==> src/rtl/mem_port_arbiter.sv <==
// Arbiter sharing one single-ported main memory between the instruction-fetch (I) and data (D) ports.
// Fixed D priority with a starvation guard; one transaction at a time through IDLE -> ACCESS -> RESP.
module mem_port_arbiter #(
  parameter int ADDR_W     = 32,
  parameter int DATA_W     = 32,
  parameter int MEM_LAT    = 2,
  parameter int STARVE_MAX = 4,
  localparam int SC_W      = $clog2(STARVE_MAX + 1)
) (
  input  logic              Clk,
  input  logic              Reset,
  input  logic              IReq,
  input  logic [ADDR_W-1:0] IAddr,
  output logic [DATA_W-1:0] IRdata,
  output logic              IReady,
  input  logic              DReq,
  input  logic              DWe,
  input  logic [ADDR_W-1:0] DAddr,
  input  logic [DATA_W-1:0] DWdata,
  output logic [DATA_W-1:0] DRdata,
  output logic              DReady,
  output logic              MemEn,
  output logic              MemWe,
  output logic [ADDR_W-1:0] MemAddr,
  output logic [DATA_W-1:0] MemWdata,
  input  logic [DATA_W-1:0] MemRdata,
  output logic              Busy,
  output logic [1:0]        DbgState,
  output logic [SC_W-1:0]   DbgStarveCnt
);

  // Handshake: a requester raises Req with its fields stable and keeps them until its Ready pulse.
  // Ready is a single-cycle completion strobe; Req still high in the following IDLE is a new request.

  localparam int CNT_W = (MEM_LAT > 1) ? $clog2(MEM_LAT) : 1;

  localparam logic [1:0] S_IDLE   = 2'd0;
  localparam logic [1:0] S_ACCESS = 2'd1;
  localparam logic [1:0] S_RESP   = 2'd2;

  localparam logic [1:0] OWN_NONE = 2'd0;
  localparam logic [1:0] OWN_I    = 2'd1;
  localparam logic [1:0] OWN_D    = 2'd2;

  logic [1:0]        state_q, state_d;
  logic [1:0]        owner_q, owner_d;
  logic [CNT_W-1:0]  cnt_q, cnt_d;
  logic [SC_W-1:0]   starve_q, starve_d;
  logic              wr_q, wr_d;
  logic              mem_en_q, mem_en_d;
  logic              mem_we_q, mem_we_d;
  logic [ADDR_W-1:0] mem_addr_q, mem_addr_d;
  logic [DATA_W-1:0] mem_wdata_q, mem_wdata_d;
  logic [DATA_W-1:0] i_rdata_q, i_rdata_d;
  logic [DATA_W-1:0] d_rdata_q, d_rdata_d;
  logic              i_ready_q, i_ready_d;
  logic              d_ready_q, d_ready_d;
  logic              busy_q, busy_d;

  always_comb begin
    state_d     = state_q;
    owner_d     = owner_q;
    cnt_d       = cnt_q;
    starve_d    = starve_q;
    wr_d        = wr_q;
    mem_en_d    = 1'b0;
    mem_we_d    = 1'b0;
    mem_addr_d  = mem_addr_q;
    mem_wdata_d = mem_wdata_q;
    i_rdata_d   = i_rdata_q;
    d_rdata_d   = d_rdata_q;
    i_ready_d   = 1'b0;
    d_ready_d   = 1'b0;

    case (state_q)
      S_IDLE: begin
        if (IReq || DReq) begin
          state_d  = S_ACCESS;
          cnt_d    = CNT_W'(MEM_LAT - 1);
          mem_en_d = 1'b1;
          // I wins when alone, or when D has beaten a waiting I STARVE_MAX times in a row.
          if (IReq && (!DReq || starve_q == SC_W'(STARVE_MAX))) begin
            owner_d    = OWN_I;
            starve_d   = '0;
            wr_d       = 1'b0;
            mem_addr_d = IAddr;
          end else begin
            owner_d     = OWN_D;
            wr_d        = DWe;
            mem_we_d    = DWe;
            mem_addr_d  = DAddr;
            mem_wdata_d = DWdata;
            if (IReq && starve_q != SC_W'(STARVE_MAX)) begin
              starve_d = starve_q + SC_W'(1);
            end
          end
        end
      end
      S_ACCESS: begin
        if (cnt_q == '0) begin
          state_d = S_RESP;
          if (owner_q == OWN_I) begin
            i_rdata_d = MemRdata;
            i_ready_d = 1'b1;
          end else begin
            if (!wr_q) begin
              d_rdata_d = MemRdata;
            end
            d_ready_d = 1'b1;
          end
        end else begin
          cnt_d    = cnt_q - CNT_W'(1);
          mem_en_d = 1'b1;
        end
      end
      S_RESP: begin
        state_d = S_IDLE;
        owner_d = OWN_NONE;
      end
      default: begin
        state_d = S_IDLE;
        owner_d = OWN_NONE;
      end
    endcase

    busy_d = (state_d != S_IDLE);
  end

  always_ff @(posedge Clk or posedge Reset) begin
    if (Reset) begin
      state_q     <= S_IDLE;
      owner_q     <= OWN_NONE;
      cnt_q       <= '0;
      starve_q    <= '0;
      wr_q        <= 1'b0;
      mem_en_q    <= 1'b0;
      mem_we_q    <= 1'b0;
      mem_addr_q  <= '0;
      mem_wdata_q <= '0;
      i_rdata_q   <= '0;
      d_rdata_q   <= '0;
      i_ready_q   <= 1'b0;
      d_ready_q   <= 1'b0;
      busy_q      <= 1'b0;
    end else begin
      state_q     <= state_d;
      owner_q     <= owner_d;
      cnt_q       <= cnt_d;
      starve_q    <= starve_d;
      wr_q        <= wr_d;
      mem_en_q    <= mem_en_d;
      mem_we_q    <= mem_we_d;
      mem_addr_q  <= mem_addr_d;
      mem_wdata_q <= mem_wdata_d;
      i_rdata_q   <= i_rdata_d;
      d_rdata_q   <= d_rdata_d;
      i_ready_q   <= i_ready_d;
      d_ready_q   <= d_ready_d;
      busy_q      <= busy_d;
    end
  end

  assign IRdata       = i_rdata_q;
  assign IReady       = i_ready_q;
  assign DRdata       = d_rdata_q;
  assign DReady       = d_ready_q;
  assign MemEn        = mem_en_q;
  assign MemWe        = mem_we_q;
  assign MemAddr      = mem_addr_q;
  assign MemWdata     = mem_wdata_q;
  assign Busy         = busy_q;
  assign DbgState     = state_q;
  assign DbgStarveCnt = starve_q;

endmodule
==> config.mk <==
export PLATFORM = ihp-sg13g2
export DESIGN_NAME = mem_port_arbiter
export DESIGN_NICKNAME = d
export VERILOG_FILES = /design/src/rtl/mem_port_arbiter.sv
export SDC_FILE = /design/constraint.sdc
export NUM_CORES = 1
export LEC_CHECK = 0
export BUFFER_PORTS_ARGS = -buffer_cell sg13g2_buf_2
export CORE_MARGIN = 30
export CORE_UTILIZATION = 23
export DETAILED_ROUTE_END_ITERATION = 16
export GPL_TIMING_DRIVEN = 0
export PLACE_DENSITY = 0.52
export SETUP_SLACK_MARGIN = 0.15
export SYNTH_ARGS = -nofsm -noshare
export SYNTH_HDL_FRONTEND = slang
export SYNTH_SLANG_ARGS = --single-unit
export TNS_END_PERCENT = 1
==> constraint.sdc <==
create_clock -name Clk -period 4.6 [get_ports Clk]
set_clock_uncertainty 0.1 [all_clocks]
set_input_delay 0.92 -clock Clk [delete_from_list [all_inputs] [get_ports Clk]]
set_output_delay 0.92 -clock Clk [all_outputs]
set_load 0.01 [all_outputs]
## Word level (Yosys, flattened, before mapping)

Cells that the tools add are included.

- Register bits: 142
- Bits of input ports: 133
- Output and inout port bits: 138
- Word-level logic and storage cells: 66

- Add/sub/neg operators: 2
- Eq/ne operators: 5
- Multiplexer cells: 24
- Bitwise gates (word level): 5
- Reductions and logical operators: 16

Operator list:

| cell | count |
|---|---|
| $mux 32 | 1 |
| $mux 1 | 13 |
| $reduce_and 3->1 | 3 |
| $mux 2 | 4 |
| $pmux 2 s2 | 2 |
| $mux 3 | 2 |
| $reduce_and 2->1 | 3 |
| $reduce_bool 2->1 | 3 |
| $not 1->1 | 5 |
| $eq 2x1->1 const B | 2 |
| $pmux 1 s2 | 2 |
| $reduce_and 4->1 | 1 |
| $add 3x1->3 const B | 1 |
| $eq 3x3->1 const B | 1 |
| $ne 3x3->1 const B | 1 |
| $logic_and 1x1->1 | 2 |
| $logic_not 2->1 | 1 |
| $logic_or 1x1->1 | 2 |
| $ne 2x2->1 const B | 1 |
| $logic_not 1->1 | 1 |
| $sub 1x1->1 const B | 1 |

## Logic depth before layout (Yosys ltp)

Gate-level depths: netlist (run 1).

- Word-level depth: 6
- Depth in mapped cells: 7

## Worst setup path after synthesis (run 1)

OpenSTA, ideal clock, no wires.

- Kind: input to register
- Start: input port DReq
- End: register mem_wdata_q[10] (netlist: MemWdata[10])
- Library setup time: 0.122 ns
- Arrival: 1.581 ns
- Required time: 4.378 ns
- Slack: 2.797 ns
- Cell stages on the path: 6
- Buffers on the path: 3
- Cells stage by stage: buf_2 inv_1 nor3_1 buf_4 buf_8 mux2_1

- Word-level cells in the longest chain between the ends: 5
- Elaborated cells between the ends (all ways): 6
- Those cells by class: bitwise (1); reduce/logical (5)

Ends and longest elaborated chain:

| item | RTL line | text |
|---|---|---|
| start: declaration | 16 | `input logic DReq,` |
| $logic_not 1->1 | 82 | `if (IReq && (!DReq \|\| starve_q == SC_W'(STARVE_MAX))) begin` |
| $logic_or 1x1->1 | 82 |  |
| $logic_and 1x1->1 | 82 |  |
| $not 1->1 (no line) | - |  |
| $reduce_and 3->1 (no line) (*) | - |  |
| end signal: assignment | 154 | `mem_wdata_q <= mem_wdata_d;` |
| end: declaration | 53 | `logic [DATA_W-1:0] mem_wdata_q, mem_wdata_d;` |

Mark *: on every way between the ends. The rest lies on a longest branch, timed or not.
A chain may end at the register's enable or synchronous reset.

==> results.py, run 1 <==
metrics = {
    "sta": {
        "min_period_ns": 2.20,
        "timing.final.hold_violations": 0,
        "maxSlewHeadroom_pct": 84.4,
        "slew_viol_final": 0,
        "setup-violations-final": 0,
        "worst-slew-pin-transition_ns": 0.390,
        "timing.fmax_mhz": 454,
        "number_of_max_fanout_violations_in_the_final_report": 1,
        "rsz0062_at_grt": "false",
        "setup_slack_ns": 2.40,
        "timing.hold.ws_ns": 0.202,
        "final_min_period_over_clock_period_pct": 47.9,
    },
    "cells_and_area": {
        "utilization_pct": 32.6,
        "number_of_diodes": 0,
        "final.fill_count": 3024,
        "final_design_area_no_fill_mm2": 0.0152,
        "syn2layout_area_growth_pct": 40.8,
        "fin_nets": 958,
        "layout.area.seq_mm2": 0.00691,
        "post_route_cells_drive_above_1_share_pct": 41.3,
        "multiInputGateArea_mm2": 0.00342,
    },
    "outcome": {
        "violations_in_the_final_reports": "max-fanout violations",
        "run_status": "finished, violations left",
    },
    "critical_path": {
        "criticalPathCategory": "in -> async",
        "worstPathMaxFanout": 8,
        "critical_path_capture_point_type": "async pin",
        "arrival_ns": 2.29,
        "worst_ep_required_time_ns": 4.69,
        "timing.critical_path.from_type": "primary input",
    },
    "detailed_routing": {
        "drc_violations_left": 0,
        "wl_per_cell_um": 40.9,
        "antenna_violating_nets_post_route": 0,
        "detail_route.iter0.violations": 165,
        "detail_route.first_pass.iterations": 4,
        "drt_wl_total_um": 34200,
        "route.vias.total": 4744,
        "viasPerCell": 5.67,
    },
    "synthesis": {
        "synth_top_cells_by_area": "dfrbpq_1 (64%), mux2_1 (16%), o21ai_1 (6.1%)",
        "ys_seq_area_share_pct": 64.1,
        "synthesis.area_mm2": 0.0108,
        "synthDistinctLibCells": 22,
        "synth_nets": 586,
        "ys_ff_latch": 141,
        "synthesis.area_per_instance_um2": 23.8,
        "synth_largest_area_cell": "dfrbpq_1",
        "yosys_warning_count": 1,
        "mapped_cells": 453,
        "synth_top_area_share_pct": 64.1,
    },
    "pwr": {
        "power_per_cell_area_mw_per_mm2": 384,
        "power_leakage_uw": 2.07,
        "ir_drop_mv": 4.13,
    },
    "global_route": {
        "grt_start_max_net_pins": 17,
        "grt_util_all_layers_pct": 5.84,
        "grt_pass1_vias": 5471,
        "grt_first_pass_wirelength_um": 47500,
        "overflow": 0,
        "initial_antenna_violation_count": 0,
    },
    "clocking": {
        "tritoncts_num_sinks": 141,
        "cts_made_buffers": 49,
        "post_cts_resized": 0,
        "path_clk_slew_ns": 0.03,
        "maximum_number_of_buffers_from_clock_root_to_sink": 3,
        "clock_tree_from_tritoncts": "done",
        "worstSkewPairLatency_ns": 0.36,
        "cts_root_buf": "buf_8",
        "cts.htree.levels": 5,
        "cts.hold.buffers_added": 0,
        "cts_setup_buffers": 0,
    },
    "floorplanning": {
        "n_taps": 0,
        "die-width_um": 276,
        "die_y_um": 276,
        "floorplan.core_area_mm2": 0.0465,
        "std_cell_rows": 57,
        "ios": 271,
        "floorplan.die_area_mm2": 0.0764,
        "start_util_pct": 23.1,
    },
    "placement": {
        "placed_cell_area_mm2": 0.0136,
        "dp_slack_ns": 1.95,
        "gp_congestion": 0.600,
        "dpl_hpwl_um": 27800,
        "port_buffers": 269,
    },
    "run": {
        "number_of_max_cap_violations": 0,
    },
    "hold_path": {
        "worstHoldPathType": "reg -> reg",
    },
}
## per-stage QoR
stage | total power [uW] | setup TNS, ns | instances
after floorplan | 3540 | 0 | 453
after global placement | 4320 | -32.80 | 722
after detailed placement | 4350 | 0 | 774
after CTS | 5890 | 0 | 836
after global routing | 6110 | 0 | 836
final | 5820 | 0 | 836
## final cells by class
class                   count  share of cell area [%]
flip-flops and latches    141                    45.6
inverters                   8                   0.287
clock inverters            13                   0.467
plain buffers              36                    2.60
multi-input cells         268                    22.6
repair buffers            321                    18.6
clock buffers              49                    9.92
## metal layers
layer / share of wire, % / routed length, um / vias to the layer above / global-route usage, %
Metal1: - / - / 2484 / -
Metal2: 48 / 16300 / 2235 / 12.6
Metal3: 52 / 17700 / 25 / 10.8
Metal4: 0.56 / 190 / 0 / 0.0506
Metal5: 0 / 0 / - / 0
## synthesized netlist by cell type
master / number
dfrbpq_1: 141
mux2_1: 96
o21ai_1: 72
a21o_1: 33
nand3_1: 32
buf_2: 15
buf_1: 14
inv_1: 8
buf_8: 6
nand2_1: 6
nor2_1: 6
a21oi_1: 4
nand2b_1: 4
or2_1: 3
and2_1: 2
nand2_2: 2
nor2b_1: 2
nor3_1: 2
nor3_2: 2
buf_4: 1
nand4_1: 1
nor2b_2: 1
## state kept, by name, indices dropped and copies added (netlist names), 2 cells and up
register,cells
IRdata,32
owner_q,2
MemWdata,32
MemAddr,32
DbgState,2
DRdata,32
DbgStarveCnt,3
## path summary, 6_finish.rpt
| check | start | endpoint | depth (start not counted) | slack [ns] |
|---|---|---|---|---|
| worst max register to register | DbgState[0] | DRdata[12] | 6 | 2.90 |
| min in group asynchronous | Reset | MemWdata[31] | 4 | 1.03 |
| worst min-delay path | cnt_q | DbgState[0] | 2 | 0.20 |
| worst max-delay path | Reset | DRdata[7] | 7 | 2.40 |
| worst min register to register | cnt_q | DbgState[0] | 2 | 0.20 |
| max in group Clk | DReq | MemWdata[2] | 8 | 2.49 |
## power breakdown
part / internal, uW / switching (uW)
clock: 1040 / 472
sequential: 2490 / 200
combinational: 841 / 775
## logic make-up after synthesis
family / Yosys count / share of synthesized area [%]
flip-flops: 141 / 64.1
AO/OA/AOI/OAI: 109 / 10.3
multiplexers: 96 / 16.2
AND/OR/NAND/NOR: 63 / 5.32
buffers and inverters: 44 / 4.06
## cell usage in the layout, fill, tap and decap left out, drive strengths merged
cell type	instances
buf	406
a21oi	4
or2	3
a21o	33
inv	21
nand3	32
nand4	1
and2	2
mux2	96
nor3	4
nor2	6
nor2b	3
nand2	8
nand2b	4
o21ai	72
dfrbpq	141
## worst max-delay path, cell delays in order
cell	delay [ns]
buf_2	0.06
inv_1	0.05
buf_1	0.18
buf_1	0.26
buf_1	0.28
buf_1	0.28
buf_1	0.27
(Power assumes the default switching activity.)
==> run 2, diff against run 1 <==
--- a/config.mk
+++ b/config.mk
@@ -5,12 +5,13 @@
 export SDC_FILE = /design/constraint.sdc
 export NUM_CORES = 1
 export LEC_CHECK = 0
+export ABC_AREA = 1
 export BUFFER_PORTS_ARGS = -buffer_cell sg13g2_buf_2
 export CORE_MARGIN = 30
 export CORE_UTILIZATION = 23
 export DETAILED_ROUTE_END_ITERATION = 16
 export GPL_TIMING_DRIVEN = 0
-export PLACE_DENSITY = 0.52
+export PLACE_DENSITY = 0.51
 export SETUP_SLACK_MARGIN = 0.15
 export SYNTH_ARGS = -nofsm -noshare
 export SYNTH_HDL_FRONTEND = slang
==> constraint.sdc (replaced) <==
create_clock -name Clk -period 2.1 [get_ports Clk]
set_clock_uncertainty 0.1 [all_clocks]
set_input_delay 0.42 -clock Clk [delete_from_list [all_inputs] [get_ports Clk]]
set_output_delay 0.42 -clock Clk [all_outputs]
set_load 0.01 [all_outputs]
==> run 2 against run 1 <==
The run still ends with max-fanout violations unresolved. Sequential power increased by 120%. Via count increased by 18%. Final cell count is 24% higher. Non-clock buffer count rose by 14. Total power grew 130%. Combinational power grew 140%. First-iteration DRC count rose by 20%. Largest power group unchanged.
==> results.py, run 2 <==
metrics = {
    "outcome": {
        "run_status": "finished, violations left",
        "violations_in_the_final_reports": "max-fanout violations",
    },
    "placement": {
        "dpl_hpwl_um": 30600,
        "gp_congestion": 0.585,
        "numPlacedInstances": 976,
        "port_buffers": 270,
    },
    "pwr": {
        "finalPower_uw": 13100,
        "power_per_cell_area_mw_per_mm2": 817,
        "ir_drop_mv": 8.36,
        "power_leakage_uw": 2.22,
    },
    "cells_and_area": {
        "post_route_cells_drive_above_1_share_pct": 41.1,
        "number_of_diodes": 0,
        "layout_common_cells": "buf_2 (272), nand2_1 (142), dfrbpq_1 (141)",
        "stdcell_count": 1038,
        "leading_cell_type_in_the_layout_fill_and_taps_excluded": "buf_2",
        "fin_nets": 1160,
        "syn2layout_area_growth_pct": 38.7,
    },
    "critical_path": {
        "timing.critical_path.from_type": "flip-flop",
        "critical_path.most_common_cell": "buf_8",
        "worstReg2RegStart": "DbgState[0]",
        "worstPathMaxFanout": 8,
        "crit_path_max_delay_family": "buffers and inverters",
        "criticalPathCategory": "reg -> reg",
        "startpoint": "DbgState[0]",
        "rrSetupSlack_ns": 0.39,
        "critPathMaxStageDelay_ns": 0.28,
        "timing.critical_path.cells": "nor2_2, nor2b_2, buf_8, buf_8, buf_1, buf_8, buf_1, nand3_1, nand2_2",
        "arrival_ns": 1.87,
        "worst_ep_required_time_ns": 2.25,
        "critical_path_capture_point_type": "flip-flop",
        "timing.reg2reg.worst_path_depth": 9,
        "critPathSlowestCell": "buf_1",
        "r2r_end": "MemWdata[23]",
        "worstPathBufferInverterCount": 5,
    },
    "floorplanning": {
        "die-width_um": 284,
        "die_y_um": 284,
        "start_util_pct": 23.2,
        "std_cell_rows": 59,
        "n_taps": 0,
        "floorplan.die_area_mm2": 0.0808,
        "ios": 271,
        "floorplan.core_area_mm2": 0.0499,
    },
    "hold_path": {
        "timing.hold.worst.start": "DAddr[22]",
        "min_delay_worst_endpoint": "MemAddr[22]",
        "worstHoldPathType": "in -> reg",
        "min_path_cells": 3,
    },
    "synthesis": {
        "synth_top_cells_by_area": "dfrbpq_1 (60%), nand2_1 (8.9%), nand2_2 (6.0%)",
        "synth.top_cells.by_count": "nand2_1 (142), dfrbpq_1 (141), o21ai_1 (69)",
        "synthesis.area_per_instance_um2": 17.9,
        "ys_seq_area_share_pct": 59.7,
        "synthesis.area_mm2": 0.0116,
        "synth_top_flop_cell": "dfrbpq_1",
        "synth_largest_area_cell": "dfrbpq_1",
        "mapped_cells": 645,
        "yosys_warning_count": 1,
        "synth_most_common_cell": "nand2_1",
        "synth_top_area_share_pct": 59.7,
        "synthDistinctLibCells": 20,
        "synth_nets": 778,
        "ys_ff_latch": 141,
    },
    "global_route": {
        "overflow": 0,
        "initial_antenna_violation_count": 0,
        "grt_first_pass_wirelength_um": 52500,
        "grt_pass1_vias": 6219,
        "grt_start_max_net_pins": 17,
        "grt_util_all_layers_pct": 6.06,
    },
    "sta": {
        "timing.hold.ws_ns": 0.122,
        "worst-slew-pin-transition_ns": 0.354,
        "timing.fmax_mhz": 583,
        "setup_tns_ns": 0,
        "number_of_max_fanout_violations_in_the_final_report": 1,
        "final_min_period_over_clock_period_pct": 81.7,
        "rsz0062_at_grt": "false",
        "slew_viol_final": 0,
        "timing.final.hold_violations": 0,
        "setup-violations-final": 0,
        "min_period_ns": 1.71,
        "maxSlewHeadroom_pct": 85.9,
    },
    "clocking": {
        "clock_tree_from_tritoncts": "done",
        "tritoncts_num_sinks": 141,
        "post_cts_resized": 0,
        "cts_made_buffers": 49,
        "path_clk_slew_ns": 0.03,
        "cts.htree.levels": 5,
        "cts.hold.buffers_added": 0,
        "cts_root_buf": "buf_8",
        "maximum_number_of_buffers_from_clock_root_to_sink": 3,
        "cts_setup_buffers": 0,
        "worstSkewPairLatency_ns": 0.37,
    },
    "run": {
        "number_of_max_cap_violations": 0,
    },
    "detailed_routing": {
        "drt_wl_total_um": 37400,
        "drc_violations_left": 0,
        "detail_route.iter0.violations": 198,
        "antenna_violating_nets_post_route": 0,
        "wl_per_cell_um": 36.1,
        "detail_route.first_pass.iterations": 4,
        "routed-wl-metal3_um": 17900,
        "routed-wl-metal4_um": 406,
        "viasPerCell": 5.40,
        "route.vias.total": 5603,
        "drt-metal2-wl_um": 19100,
    },
}
## run 2: cell count changes after synthesis, moves of 4 or more
cell / change
buf_1: -11
mux2_1: -96
buf_4: +14
nor2b_1: +62
nand2_2: +62
nand2_1: +136
a21o_1: -33
inv_1: +34
buf_2: -13
nand2b_1: -4
buf_8: +14
nand3_1: +34
## run 2: stage by stage
stage / utilization [%] / worst slack (ns) / cell area [um^2]
floorplan: - / 0.758 / 11600
global placement: 28.1 / 0.249 / 14000
detailed placement: 29.0 / 0.173 / 14500
CTS: 32.2 / 0.322 / 16000
global route: 32.2 / 0.218 / 16000
finish: 32.2 / 0.385 / 16000
## run 2: worst register-to-register path, delay by kind of cell (launching register included)
family | cells | stage delay, ns
buffers and inverters | 5 | 0.80
AND/OR/NAND/NOR | 4 | 0.45
flip-flops | 1 | 0.24
## run 2: area by class of cell
class,instances,area (um^2)
fillers,3328,33800
flip-flops and latches,141,6910
multi-input cells,419,3680
repair buffers,331,2890
clock buffers,49,1500
plain buffers,40,729
inverters,45,259
clock inverters,13,70.8
## run 2: worst max path at each step
stage,slack [ns],to,cells past startpoint
6_report,0.39,MemWdata[23],9
5_1_grt,0.22,MemWdata[18],9
4_1_cts,0.32,MemWdata[22],9
3_5_place_dp,0.17,MemWdata[22],10
3_3_place_gp,0.25,MemAddr[13],2
2_1_floorplan,0.76,Busy,1
## run 2: kinds of logic (layout without fill, tap and decap cells)
logic type,after synthesis,after routing,synth area share [%]
AO/OA/AOI/OAI,71,71,5.57
XOR/XNOR,2,2,0.251
buffers and inverters,85,478,8.50
flip-flops,141,141,59.7
AND/OR/NAND/NOR,346,346,26.0
## run 2: per-layer routing
| layer | vias to the layer above | track usage (%) | share of wire (%) |
|---|---|---|---|
| Metal5 | - | 0 | 0 |
| Metal4 | 0 | 0 | 1.1 |
| Metal3 | 29 | 10.5 | 48 |
| Metal2 | 2641 | 14.1 | 51 |
| Metal1 | 2933 | - | - |
## run 2: report_power, final
part / switching [uW] / internal, uW
Combinational: 2080 / 1810
Sequential: 433 / 5450
Clock: 1060 / 2280
==> run 3, diff against run 2 <==
--- a/config.mk
+++ b/config.mk
@@ -11,7 +11,7 @@
 export CORE_UTILIZATION = 23
 export DETAILED_ROUTE_END_ITERATION = 16
 export GPL_TIMING_DRIVEN = 0
-export PLACE_DENSITY = 0.51
+export PLACE_DENSITY = 0.53
 export SETUP_SLACK_MARGIN = 0.15
 export SYNTH_ARGS = -nofsm -noshare
 export SYNTH_HDL_FRONTEND = slang
==> constraint.sdc (replaced) <==
create_clock -name Clk -period 1.38 [get_ports Clk]
set_clock_uncertainty 0.1 [all_clocks]
set_input_delay 0.276 -clock Clk [delete_from_list [all_inputs] [get_ports Clk]]
set_output_delay 0.276 -clock Clk [all_outputs]
set_load 0.01 [all_outputs]
==> run 3 against run 2 <==
The run still ends with max-fanout violations unresolved. Critical endpoint is now MemWdata[14]. First-iteration DRC count grew 23%. Sequential power is 53% higher. Fmax up 41%. Clock-buffer cell count is the same. Total power rose by 59%. Critical path depth stayed put. Utilization rose by 4.4 points. Cell area increased by 14%. Critical path type unchanged.
==> results.py, run 3 (same netlist as run 2, synthesis figures left out) <==
metrics = {
    "outcome": {
        "run_status": "finished, violations left",
        "violations_in_the_final_reports": "max-fanout violations",
    },
    "clocking": {
        "cts.htree.levels": 5,
        "path_clk_slew_ns": 0.03,
        "clock_tree_from_tritoncts": "done",
        "cts_made_buffers": 49,
        "cts_root_buf": "buf_8",
        "tritoncts_num_sinks": 141,
        "worstSkewPairLatency_ns": 0.37,
        "maximum_number_of_buffers_from_clock_root_to_sink": 3,
    },
    "critical_path": {
        "critical_path_capture_point_type": "flip-flop",
        "criticalPathCategory": "reg -> reg",
        "critPathMaxStageDelay_ns": 0.20,
        "worst_ep_required_time_ns": 1.53,
        "worstPathBufferInverterCount": 5,
        "timing.critical_path.from_type": "flip-flop",
        "critical_path.most_common_cell": "buf_8",
        "timing.critical_path.cells": "nor2_2, nor2b_2, buf_8, buf_16, buf_16, buf_8, buf_8, nand3_1, nand2_2",
        "critPathSlowestCell": "dfrbpq_2",
        "arrival_ns": 1.37,
        "crit_path_max_delay_family": "simple AND/OR/NAND/NOR gates",
        "worstPathMaxFanout": 8,
    },
    "cells_and_area": {
        "leading_cell_type_in_the_layout_fill_and_taps_excluded": "buf_2",
        "number_of_diodes": 0,
        "multiInputGateArea_mm2": 0.00370,
        "syn2layout_area_growth_pct": 57.6,
        "fin_nets": 1269,
        "stdcell_count": 1147,
        "layout_common_cells": "buf_2 (277), nand2_1 (142), dfrbpq_1 (137)",
        "utilization_pct": 36.5,
        "final.fill_count": 3180,
        "layout.area.seq_mm2": 0.00691,
        "post_route_cells_drive_above_1_share_pct": 41.4,
    },
    "hold_path": {
        "worstHoldPathType": "in -> reg",
    },
    "detailed_routing": {
        "detail_route.iter0.violations": 243,
        "routed-wl-metal3_um": 17700,
        "drt-metal2-wl_um": 20700,
        "route.vias.total": 6076,
        "viasPerCell": 5.30,
        "routed-wl-metal4_um": 829,
        "detail_route.first_pass.iterations": 4,
        "drt_wl_total_um": 39300,
        "wl_per_cell_um": 34.3,
        "antenna_violating_nets_post_route": 0,
        "drc_violations_left": 0,
    },
    "floorplanning": {
        "floorplan.core_area_mm2": 0.0499,
        "floorplan.die_area_mm2": 0.0808,
        "n_taps": 0,
        "die_y_um": 284,
        "die-width_um": 284,
        "ios": 271,
        "std_cell_rows": 59,
        "start_util_pct": 23.2,
    },
    "global_route": {
        "grt_pass1_vias": 6686,
        "initial_antenna_violation_count": 0,
        "grt_first_pass_wirelength_um": 55400,
        "grt_util_all_layers_pct": 6.33,
        "overflow": 0,
        "grt_start_max_net_pins": 17,
    },
    "pwr": {
        "finalPower_uw": 20800,
        "ir_drop_mv": 40.6,
        "power_per_cell_area_mw_per_mm2": 1140,
        "power_leakage_uw": 2.14,
    },
    "sta": {
        "maxSlewHeadroom_pct": 89.1,
        "timing.fmax_mhz": 820,
        "timing.final.hold_violations": 0,
        "rsz0062_at_grt": "true",
        "setup-violations-final": 0,
        "final_min_period_over_clock_period_pct": 88.4,
        "number_of_max_fanout_violations_in_the_final_report": 1,
        "min_period_ns": 1.22,
        "setup_tns_ns": 0,
        "slew_viol_final": 0,
        "worst-slew-pin-transition_ns": 0.272,
    },
    "placement": {
        "port_buffers": 270,
        "gp_congestion": 0.585,
        "dpl_hpwl_um": 30900,
        "numPlacedInstances": 978,
    },
    "run": {
        "number_of_max_cap_violations": 0,
    },
}
[run 3: cell types whose count changed in the layout (fill, tap and decap cells not counted), moves of 7 or more]
cell,before,now
nor2b_2,1,8
dlygate4sd3_1,0,96
buf_1,64,40
buf_4,15,31
nor2b_1,64,57
buf_8,53,64
[run 3: final cells by class]
cell class | count | area share (%)
sequential | 141 | 37.9
timing repair buffer | 440 | 27.4
multi-input combinational | 419 | 20.3
clock buffer | 49 | 8.25
buffer | 40 | 4.29
inverter | 45 | 1.42
clock inverter | 13 | 0.388
[run 3: repair_timing]
action,4_1_cts,5_1_grt
endpoints found under the hold margin,125,1
pin swaps,9,9
endpoints found under the setup margin,127,115
hold buffers,95,1
gates resized for setup,61,38
setup buffers,6,5
[run 3: metrics by stage]
step | setup WS (ns) | area, um^2 | hold slack [ns]
6_report | 0.160 | 18200 | 0.0148
5_1_grt | 0.0988 | 18200 | 0.00313
4_1_cts | 0.117 | 17900 | 0.000733
3_5_place_dp | -0.468 | 14500 | 0.177
3_3_place_gp | -0.299 | 14000 | 0.176
2_1_floorplan | 0.182 | 11600 | 0.161
[run 3: worst paths after layout]
path | start | end | slack (ns) | depth (start not counted)
max in group asynchronous | Reset | DRdata[4] | 0.24 | 6
worst min register to register | MemWdata[17] | MemWdata[17] | 0.18 | 2
min in group asynchronous | Reset | MemWe | 0.16 | 3
worst min-delay path | DAddr[4] | MemAddr[4] | 0.01 | 3
worst max register to register | DbgState[0] | MemWdata[14] | 0.16 | 9
worst max-delay path | DbgState[0] | MemWdata[14] | 0.16 | 9
[run 3: worst min-delay path, stage by stage]
cell and delay (ns):
buf_2 0.06, nand3_1 0.05, nand2_1 0.06
[run 3: metal layers]
metal | global-route usage [%] | share of wire [%]
Metal5 | 0 | 0
Metal4 | 0 | 2.1
Metal3 | 10.4 | 45
Metal2 | 15.5 | 53
[run 3: where the power goes]
group / switching [uW] / internal [uW] / total (uW)
sequential: 679 / 8310 / 8990
clock: 1580 / 3460 / 5050
combinational: 3340 / 3460 / 6810
total: 5610 / 15200 / 20800
